[src/rtl/serial_sub_ctrl.sv]
// Bit-serial unsigned subtractor: one full-subtractor cell walked LSB-first over WIDTH cycles,
// with operand and result valid/ready handshakes around it.
//
// state | meaning
// IDLE  | waiting for operands; previous result retained on diff/bout
// RUN   | one bit per enabled cycle; en low freezes all datapath state
// DONE  | result presented until the consumer takes it
module serial_sub_ctrl #(
  parameter int WIDTH = 8
) (
  input  logic             clk,
  input  logic             rst,
  input  logic             in_valid,
  output logic             in_ready,
  input  logic [WIDTH-1:0] a,
  input  logic [WIDTH-1:0] b,
  input  logic             bin,
  input  logic             en,
  output logic             busy,
  output logic             out_valid,
  input  logic             out_ready,
  output logic [WIDTH-1:0] diff,
  output logic             bout
);

  localparam int CW = (WIDTH > 1) ? $clog2(WIDTH) : 1;
  localparam logic [CW-1:0] CNT_LAST = CW'(WIDTH - 1);

  typedef enum logic [1:0] {
    IDLE = 2'd0,
    RUN  = 2'd1,
    DONE = 2'd2
  } state_t;

  state_t state, state_nxt;

  logic [WIDTH-1:0] a_sh, b_sh, diff_r;
  logic [CW-1:0]    cnt;
  logic             br, bout_r;
  logic             accept, step, last_bit;
  logic             x, y, d, br_nxt;

  assign x      = a_sh[0];
  assign y      = b_sh[0];
  assign d      = x ^ y ^ br;
  assign br_nxt = (~x & y) | (br & ~(x ^ y));

  // in_ready is masked by rst so the producer never sees a handshake during reset
  assign in_ready  = (state == IDLE) && !rst;
  assign busy      = (state == RUN);
  assign out_valid = (state == DONE);
  assign diff      = diff_r;
  assign bout      = bout_r;

  assign accept   = (state == IDLE) && in_valid;
  assign step     = (state == RUN) && en;
  assign last_bit = (cnt == CNT_LAST);

  always_ff @(posedge clk or posedge rst) begin
    if (rst) state <= IDLE;
    else     state <= state_nxt;
  end

  always_comb begin
    state_nxt = state;
    case (state)
      IDLE:    if (in_valid) state_nxt = RUN;
      RUN:     if (en && last_bit) state_nxt = DONE;
      DONE:    if (out_ready) state_nxt = IDLE;
      default: state_nxt = IDLE;
    endcase
  end

  always_ff @(posedge clk or posedge rst) begin
    if (rst) begin
      a_sh   <= '0;
      b_sh   <= '0;
      diff_r <= '0;
      cnt    <= '0;
      br     <= 1'b0;
      bout_r <= 1'b0;
    end else if (accept) begin
      a_sh   <= a;
      b_sh   <= b;
      br     <= bin;
      cnt    <= '0;
      diff_r <= '0;
    end else if (step) begin
      a_sh   <= a_sh >> 1;
      b_sh   <= b_sh >> 1;
      // concatenate-then-shift keeps WIDTH=1 legal (no reversed part-select)
      diff_r <= WIDTH'({d, diff_r} >> 1);
      br     <= br_nxt;
      if (last_bit) bout_r <= br_nxt;
      else          cnt    <= cnt + CW'(1);
    end
  end

endmodule

[config.mk]
export PLATFORM = ihp-sg13g2
export DESIGN_NAME = serial_sub_ctrl
export DESIGN_NICKNAME = d
export VERILOG_FILES = /design/src/rtl/serial_sub_ctrl.sv
export SDC_FILE = /design/constraint.sdc
export NUM_CORES = 1
export LEC_CHECK = 0
export BUFFER_PORTS_ARGS = -buffer_cell sg13g2_buf_2
export CAP_MARGIN = 25
export CORE_ASPECT_RATIO = 0.9
export CORE_MARGIN = 24
export CORE_UTILIZATION = 55
export DETAILED_ROUTE_END_ITERATION = 8
export PLACE_DENSITY_LB_ADDON = 0.15
export SYNTH_ARGS = -nofsm -noshare
export SYNTH_HDL_FRONTEND = slang
export SYNTH_SLANG_ARGS = --single-unit
[constraint.sdc]
create_clock -name clk -period 2.2 [get_ports clk]
set_input_delay 0.44 -clock clk [delete_from_list [all_inputs] [get_ports clk]]
set_output_delay 0.44 -clock clk [all_outputs]
set_load 0.02 [all_outputs]
Word-level counts from Yosys, hierarchy flattened
Index checks and enable logic that the tools add are counted.
W data, S select, Z words.
{ "op_classes": {"n_bitwise": 8, "multipliers": 0, "order_cmp": 0, "n_addsub": 1, "shift": 0, "mux": 15, "div": 0, "n_reduce_logical": 10, "n_eq_ne": 7} }
{ "op_table": {"columns": ["op", "count"], "rows": [
  ["$mux W8", 6],
  ["$mux W3", 3],
  ["$mux W2", 3],
  ["$pmux W2 S3", 1],
  ["$reduce_and A3 Y1", 2],
  ["$logic_and A1 B1 Y1", 4],
  ["$ne A2 B1 Y1 const B", 2],
  ["$ne A2 B2 Y1 const B", 2],
  ["$add A3 B1 Y3 const B", 1],
  ["$eq A3 B3 Y1 const B", 1],
  ["$not A1 Y1", 3],
  ["$and A1 B1 Y1", 2],
  ["$eq A2 B1 Y1 const B", 1],
  ["$eq A2 B2 Y1 const B", 1],
  ["$logic_not A2 Y1", 1],
  ["$mux W1", 2],
  ["$reduce_and A2 Y1", 1],
  ["$reduce_bool A2 Y1", 1],
  ["$xor A1 B1 Y1", 2],
  ["$logic_not A1 Y1", 1],
  ["$or A1 B1 Y1", 1]
]} }
{ "word_totals": {"word_cells": 48, "in_bits": 22, "output_inout_bits": 12, "memories": 0, "mem_bits_rw": 0, "ff_bits": 31, "latchBits": 0, "mem_bits_ro": 0} }

Logic depth before layout (Yosys ltp)
Gate-level depths: netlist of the first run.
{ "logic_depth": {"word_depth": 6, "depth_mapped": 6, "ltp_nobuf": 3} }

Worst setup path before layout of the first run
No wires, ideal clock.
{ "synth_timing": {"path_type": "input to output", "start": "in rst", "end": "out in_ready", "n_path_buf": 0, "t_required_ps": 1760, "arrival_time_ps": 659, "slack_ps": 1101, "path_stages": 1, "path_cell_list": "nor3_1"} }
{ "synth_between": {"elab_chain_len": 2} }
{ "synth_rtl": {"columns": ["element", "line", "text"], "rows": [
  ["start: declaration", "12", "input logic rst,"],
  ["$logic_not A1 Y1 (no source line)", null, null],
  ["$logic_and A1 B1 Y1", "49", "assign in_ready = (state == IDLE) && !rst;"],
  ["end: declaration", "14", "output logic in_ready,"]
]} }
Every way passes these cells.

Worst setup path in the final report of the first run
{ "layout_timing": {"start": "reg state[0]", "end": "out busy"} }
{ "layout_between": {"elab_chain_len": 1} }
{ "layout_rtl": {"columns": ["element", "line", "text"], "rows": [
  ["start: declaration", "35", "state_t state, state_nxt;"],
  ["start signal: assignment", "61", "else state <= state_nxt;"],
  ["$eq A2 B1 Y1", "50", "assign busy = (state == RUN);"],
  ["end: declaration", "19", "output logic busy,"]
]} }
Every way passes these cells.

==> results of run 1 <==
per-stage QoR:
stage | util [%] | area [sq um]
2_1_floorplan | - | 3120
3_3_place_gp | 62.5 | 3370
3_5_place_dp | 62.5 | 3370
4_1_cts | 65.1 | 3510
5_1_grt | 65.1 | 3510
6_report | 65.1 | 3510
sequential cells by signal, summed over array words and instances (netlist names):
| name | cells |
|---|---|
| b_sh | 8 |
| diff | 8 |
| br | 1 |
| a_sh | 8 |
| state | 2 |
| bout | 1 |
| cnt | 3 |
layout make-up:
cell class	count	area (sq um)	share of cell area [%]
timing repair buffer	54	452	12.9
sequential	31	1520	43.3
clock inverter	1	5.44	0.155
clock buffer	9	131	3.73
inverter	26	142	4.04
multi-input combinational	112	1260	35.9
synth_stat cells (2+ instances only):
master     n
dfrbpq_1  31
inv_1     26
nor2_1    23
and3_1    16
a221oi_1  15
or3_1     13
a21o_1    10
a21oi_1    5
buf_2      5
buf_8      4
mux2_1     4
nand2b_1   4
nor2b_1    4
and2_1     3
buf_1      3
buf_4      3
nand3_1    3
o21ai_1    3
nand3b_1   2
xnor2_1    2
placed cells by master (no fill, tap or decap):
master / instances
nand3b_1: 2
or3_1: 13
nand3_1: 3
a21o_1: 10
a21oi_1: 5
a221oi_1: 15
buf_2: 33
nor3_1: 1
nor2_1: 23
a22oi_1: 1
buf_4: 9
inv_1: 27
dfrbpq_1: 31
and3_1: 16
o21ai_1: 3
and2_1: 3
buf_1: 21
nor2b_2: 1
nand2b_1: 4
nor2b_1: 4
nor2_2: 1
nand2_1: 1
xnor2_1: 2
mux2_1: 4
worst min path at each step:
stage,end
final,diff[0]
after global routing,a_sh[7]
after CTS,diff[0]
after detailed placement,diff[0]
after global placement,b_sh[7]
after floorplan,cnt[1]
logic make-up (layout without fill, tap and decap cells):
logic type | count (synthesis) | count (layout) | share of synthesized area [%]
xor gates and xnor gates | 2 | 2 | 0.930
DFF | 31 | 31 | 48.6
AOI/OAI and AO/OA | 34 | 34 | 13.7
buffers and inverters | 41 | 90 | 11.1
and+or+nand+nor | 72 | 72 | 23.3
muxes | 4 | 4 | 2.32
per-layer routing:
metal / GRT usage, % / vias to the layer above / part of all wire [%]
Metal5: 0 / - / 0
Metal4: 0.123 / 0 / 4.2
Metal2: 12.9 / 633 / 51
Metal1: - / 750 / -
Metal3: 8.92 / 45 / 44
power by group through the flow:
| stage | clock network (W) | registers, W | logic, W |
|---|---|---|---|
| final | 0.000281 | 0.00119 | 0.000607 |
| after global routing | 0.000318 | 0.00122 | 0.000681 |
| after CTS | 0.000290 | 0.00119 | 0.000613 |
| after detailed placement | 0 | 0.00120 | 0.000605 |
| after global placement | 0 | 0.00119 | 0.000597 |
| after floorplan | 0 | 0.00121 | 0.000454 |
worst max-delay path: stages (launching register included):
cell,delay [ns]
dfrbpq_1,0.28
nor2b_2,0.22
buf_2,0.14
==> run metrics, run 1 <==
via-per-instance ratio=6.13; Crit Reg-Reg Endpoint=a_sh[0]; normalized max-slew margin=87.2%; maximum vdd drop=3.78 mV; Sink Count=31; final-stage net count=256; Clock H-tree levels=3; Well Taps=0; Hold Path Class=register to register; total power=0.00208 W; sw frac=26.6%; number of diodes=0; Leak Pwr=135 nW; count of maximum capacitance violations=0; fin. max-slew vios=0; Crit Path Class=register to primary output; drt pass-1 iters=4; port bufs=33; CTS tree=built; synth top area cells=dfrbpq_1 (49%), a221oi_1 (7.0%), and3_1 (6.5%); Psw=0.000554 W; Netlist cell types=25; CP Capture Type=primary output; Crit Path Max Fanout=8; Reg power frac=57.3%; first-pass GRT wire length=8940 um; Setup Viol. Count Final=0; power share of the clock group=13.5%; Reg-to-Reg Start=state[0]; synthesized area=3120 sq um; worst hold start=diff[0]; CTS clock-pin slew for the worst setup and hold paths=0.03 ns; Final min period=1.30 ns; starting density of the core=57.9%; Clock Path Buffers=2; Yosys Warn Count=1; remaining global-route overflow=0; Mapped Nets=206; reg2reg path depth=5; FP Rows=18; Arr. time, crit path=0.86 ns; number of gates resized after cts=0; Skew-Pair Late Insertion Delay=0.22 ns; post-DP HPWL=4350 um; DIE WIDTH=127 um; Setup Slack @ Placement=0.762 ns; Metal4 WL=241 um; average wire per standard cell=24.3 um; register area share after synthesis=48.6%; Detail Route Metal3 WL=2520 um; DR vias=1428; critical path endpoint=busy; area leader, netlist=dfrbpq_1; vias in the first global route=1479; top-area cell type share of the netlist area=48.6%; gpl congestion=0.517; startpoint class of the critical path=register; R2R setup slack=0.91 ns; Hold Slack=0.309 ns; setup bufs post-CTS=0; Critical Path RT=1.76 ns; Final Cycle Share=59.0%; # DRC=0; Cell Int Power=0.00153 W; Seq cells post-synth=31; final worst slack=0.903 ns; Mean Syn Cell Area=17.0 sq um; Antenna Violating Nets Remaining=0; top_reg_cell synth=dfrbpq_1; placed insts=223; outcome=finished, final reports clean; Ports=34; Root Driver=buf_4; unrepaired setup endpoints after global routing=no; max-fanout violation count=0; worst clock skew=0.00470 ns; fill cell count=279; Die H=119 um; Combinational Power Share=29.2%; Post-Route Setup TNS=0 ns; Tot GR Track Use=5.39%; final WL=5670 um; cell area power density=593 nW/um^2; Final Hold Vio Count=0; Final Non-Filler Cells=233; fmax=0.771 GHz; die area=15200 sq um; Area Growth Syn to Fin=12.3%; post-route Metal2 wirelength=2910 um; largest net degree at the start of global routing=9; hold buffer count at cts=0; actual slew at the worst max-slew pin=0.320 ns; Critical Path Start=state[0]; share of layout cells above drive strength 1=18.9%; initial antenna violation count=0; cells after synthesis=184; Core ar.=5390 sq um; number of CTS-inserted buffers=9; hold path depth=1; 1st-iter DRT viols=91
Note: power is estimated with default switching activity, not from simulation.
==> run 2: changes to the inputs <==
- CORE_UTILIZATION: 55 -> 50
- clock period: 2.2 -> 1.15 ns (I/O delays scaled with it)
==> run metrics, run 2 (synthesized netlist as in run 1, its figures left out) <==
remaining global-route overflow=0 (unchanged); fin. max-slew vios=0 (unchanged); final WL=6020 um (+6.0%); worst clock skew=0.00464 ns (-0.0000589 ns); post-DP HPWL=4670 um (+7.4%); starting density of the core=52.4% (-5.6 points); Final min period=1.06 ns; Reg-to-Reg Start=state[1]; Setup Viol. Count Final=0 (unchanged); largest net degree at the start of global routing=9 (unchanged); fmax=0.943 GHz; commonest non-fill, non-tap cell in the layout=buf_2; outcome=finished, final reports clean; CTS tree=built; Core ar.=5960 sq um (+11%); max-fanout violation count=0 (unchanged); cell area power density=1120 nW/um^2 (+89%); Leak Pwr=164 nW (+21%); unrepaired setup endpoints after global routing=no; Sink Count=31 (unchanged); # DRC=0 (unchanged); CTS clock-pin slew for the worst setup and hold paths=0.04 ns (about the same); Antenna Violating Nets Remaining=0 (unchanged); Ports=34 (unchanged); first-pass GRT wire length=9960 um (+11%); number of CTS-inserted buffers=9 (unchanged); port bufs=33 (unchanged); vias in the first global route=1571 (+6.2%); Crit Path Class=register to primary output; DR vias=1435 (+0.49%); via-per-instance ratio=5.98 (-2.4%); drt pass-1 iters=5 (+1); hold path depth=3 (+2); worst hold start=out_ready; hold endpoint=state[1]; final-stage net count=263 (+2.7%); Clock Path Buffers=2 (unchanged); Clock H-tree levels=3 (unchanged); Setup Slack @ Placement=0.102 ns (-0.660 ns); initial antenna violation count=0 (unchanged); Critical Path RT=0.92 ns (-0.84 ns); 1st-iter DRT viols=101 (+11%); Skew-Pair Late Insertion Delay=0.22 ns (about the same); R2R setup slack=0.10 ns (-0.81 ns); number of gates resized after cts=0 (unchanged); Crit Path Max Fanout=8 (unchanged); Core Util, Final=60.5% (-4.5 points); average wire per standard cell=25.1 um (+2.9%); die area=16100 sq um (+6.1%); Well Taps=0 (unchanged); Post-Route Setup TNS=0 ns (unchanged); FP Rows=19 (+1); Final Hold Vio Count=0 (unchanged); gpl congestion=0.506 (-2.0%); hold buffer count at cts=0 (unchanged); placed insts=230 (+3.1%); final worst slack=0.0901 ns (-0.812 ns); startpoint class of the critical path=register; number of diodes=0 (unchanged); DIE WIDTH=131 um (+3.0%); maximum vdd drop=6.63 mV (+75%); Hold Path Class=primary input to register; setup bufs post-CTS=0 (unchanged); Crit Reg-Reg Endpoint=a_sh[4]; Area Growth Syn to Fin=15.6%; Final Non-Filler Cells=240 (+3.0%); reg2reg path depth=5 (unchanged); Root Driver=buf_4; Arr. time, crit path=0.83 ns (-0.03 ns); Final Cycle Share=92.2%; normalized max-slew margin=92.0% (+4.8 points); total power=0.00404 W (+94%); CP Capture Type=primary output; share of layout cells above drive strength 1=22.5% (+3.6 points); actual slew at the worst max-slew pin=0.201 ns (-0.119 ns); Tot GR Track Use=5.40% (+0.010 points); count of maximum capacitance violations=0 (unchanged); commonest cells after routing, fill and taps aside=buf_2 (40), dfrbpq_1 (31), inv_1 (27); fill cell count=338 (+21%); Die H=123 um (+2.9%)
run 2: cell types whose count changed in the layout (fill, tap and decap cells not counted), sizes merged:
cell,before,now
buf,63,70
run 2: stage by stage:
step / cell area, sq um / hold WS [ns]
after floorplan: 3120 / 0.284
final: 3610 / 0.211
after detailed placement: 3470 / 0.303
after global placement: 3470 / 0.297
after CTS: 3610 / 0.199
after global routing: 3610 / 0.193
run 2: area by class of cell:
| class | instances | area, sq um | share of cell area, % |
|---|---|---|---|
| multi-input cells | 112 | 1260 | 34.8 |
| flip-flops and latches | 31 | 1520 | 42.1 |
| inverters | 26 | 142 | 3.92 |
| clock buffers | 9 | 131 | 3.62 |
| repair buffers | 61 | 555 | 15.4 |
| clock inverters | 1 | 5.44 | 0.151 |
run 2: report_power, final:
part / internal [W] / switching (W)
Sequential: 0.00209 / 0.000175
Combinational: 0.000579 / 0.000658
Clock: 0.000288 / 0.000251
run 2: worst max-delay path, cell delays in order, from the launching register on:
cell and delay (ns):
dfrbpq_1 0.22, nor2b_2 0.23, buf_2 0.16
run 2: routing by layer:
layer   routed length, um  global-route usage, %  up-vias
Metal2               3170                   14.0      643
Metal3               2650                   8.21       27
Metal5                 13                      0        -
Metal1                  -                      -      763
Metal4                175                      0        2
run 2: worst max path at each step:
stage                     cells after the start  endpoint      from
after CTS                                     2      busy  state[0]
final                                         2      busy  state[0]
after global routing                          2      busy  state[1]
after global placement                        5   a_sh[4]  state[1]
after floorplan                               1   a_sh[0]       rst
after detailed placement                      5   a_sh[4]  state[1]
==> run 3: changes to the inputs <==
- CORE_MARGIN: 24 -> 20
==> run metrics, run 3 (synthesized netlist as in run 1, its figures left out) <==
Critical Path RT=0.92 ns (about the same); Area Growth Syn to Fin=15.4%; post-route Metal2 wirelength=3070 um (-3.2%); port bufs=33 (unchanged); Arr. time, crit path=0.81 ns (-0.02 ns); DR vias=1428 (-0.49%); Sink Count=31 (unchanged); Antenna Violating Nets Remaining=0 (unchanged); Post-Route Setup TNS=0 ns (unchanged); grt peak-use layer=Metal2; Final Hold Vio Count=0 (unchanged); Crit Path Max Fanout=8 (unchanged); commonest cells after routing, fill and taps aside=buf_2 (37), dfrbpq_1 (30), inv_1 (27); number of diodes=0 (unchanged); cell area power density=1130 nW/um^2 (+0.99%); dpl cell area=3420 sq um (-1.5%); gpl congestion=0.533 (+5.2%); maximum vdd drop=4.23 mV (-36%); commonest non-fill, non-tap cell in the layout=buf_2; initial antenna violation count=0 (unchanged); Hold Path Class=primary input to register; die area=14200 sq um (-12%); Root Driver=buf_4; Well Taps=0 (unchanged); Setup Viol. Count Final=0 (unchanged); starting density of the core=52.4% (unchanged); Metal3 Track Usage GR=8.98% (+0.77 points); Crit Path Class=register to primary output; Die H=115 um (-6.5%); grt Metal4 use=0.318% (+0.32 points); Hold Slack=0.205 ns (-0.00571 ns); FP Rows=19 (unchanged); CTS clock-pin slew for the worst setup and hold paths=0.04 ns (about the same); CTS tree=built; first-pass GRT wire length=9320 um (-6.5%); remaining global-route overflow=0 (unchanged); GRT Metal2 Usage=15.8% (+1.8 points); Clock H-tree levels=3 (unchanged); Skew-Pair Late Insertion Delay=0.22 ns (about the same); DIE WIDTH=123 um (-6.1%); outcome=finished, final reports clean; final WL=5820 um (-3.3%); number of CTS-inserted buffers=9 (unchanged); cells along the critical path=nor2b_2 -> buf_2; Detail Route Metal3 WL=2550 um (-3.8%); normalized max-slew margin=90.4% (-1.6 points); post-DP HPWL=4300 um (-8.0%); Slowest-stage cell, CP=dfrbpq_2; largest net degree at the start of global routing=9 (unchanged); 1st-iter DRT viols=81 (-20%); fin. max-slew vios=0 (unchanged); count of maximum capacitance violations=0 (unchanged); # DRC=0 (unchanged); Crit path largest cell delay=0.24 ns (about the same); Tot GR Track Use=5.99% (+0.59 points); Final Cycle Share=90.4% (-1.7 points); reg2reg path depth=4 (-1); fmax=0.962 GHz (+1.9%); worst clock skew=0.00181 ns (-0.00283 ns); actual slew at the worst max-slew pin=0.240 ns (+0.0397 ns); unrepaired setup endpoints after global routing=no; average wire per standard cell=23.9 um (-4.5%); CP Capture Type=primary output; final-stage net count=266 (+1.1%); hold buffer count at cts=0 (unchanged); Ports=34 (unchanged); drt pass-1 iters=4 (-1); startpoint class of the critical path=register; Clock Path Buffers=2 (unchanged); Leak Pwr=165 nW (+0.79%); max-fanout violation count=0 (unchanged); Metal4 WL=190 um (+8.6%); Final Cell Area=3600 sq um (-0.15%); via-per-instance ratio=5.88 (-1.7%); Final min period=1.04 ns (-0.0199 ns); share of layout cells above drive strength 1=20.6% (-1.9 points); hold path depth=2 (-1); Core ar.=5960 sq um (unchanged); vias in the first global route=1516 (-3.5%)
-- run 3: what timing repair did --
item	in CTS	in global routing
setup buffers	0	6
setup endpoints to repair	0	18
gates resized for setup	0	2
-- run 3: layout make-up --
type | instances | area [sq um]
Inverter | 26 | 142
Multi-Input combinational cell | 112 | 1260
Sequential cell | 31 | 1520
Clock buffer | 9 | 131
Timing Repair Buffer | 64 | 548
Fill cell | 325 | 2360
Clock inverter | 1 | 5.44
-- run 3: stage by stage --
stage | worst slack, ns | std cells | total power (W) | util (%)
3_3_place_gp | 0.0686 | 227 | 0.00347 | 57.3
5_1_grt | 0.0398 | 243 | 0.00431 | 60.4
4_1_cts | 0.0152 | 237 | 0.00406 | 59.6
2_1_floorplan | 0.176 | 184 | 0.00319 | -
3_5_place_dp | 0.0341 | 227 | 0.00351 | 57.3
6_report | 0.110 | 243 | 0.00408 | 60.4
-- run 3: worst max-delay path: cells and delay by family, from the launching register on --
kind | cells | cell delay (ns)
buffers and inverters | 1 | 0.15
and+or+nand+nor | 1 | 0.21
DFF | 1 | 0.24
-- run 3: per-layer routing --
metal | vias up | share of wire (%)
Metal2 | 623 | 53
Metal5 | - | 0
Metal1 | 769 | -
Metal4 | 0 | 3.3
Metal3 | 36 | 44
-- run 3: worst paths after layout --
kind	from	endpoint	slack (ns)
setup / recovery	state[0]	busy	0.11
hold / removal	b[5]	b_sh[5]	0.21
max in group asynchronous	rst	b_sh[4]	0.49
setup reg to reg	state[0]	diff[5]	0.12
hold reg to reg	a_sh[7]	a_sh[7]	0.31
min in group asynchronous	rst	cnt[0]	0.36
-- run 3: power breakdown --
group | internal [W] | switching (W) | total (W)
registers | 0.00209 | 0.000185 | 0.00228
logic | 0.000605 | 0.000646 | 0.00125
clock network | 0.000288 | 0.000258 | 0.000546
total | 0.00299 | 0.00109 | 0.00408
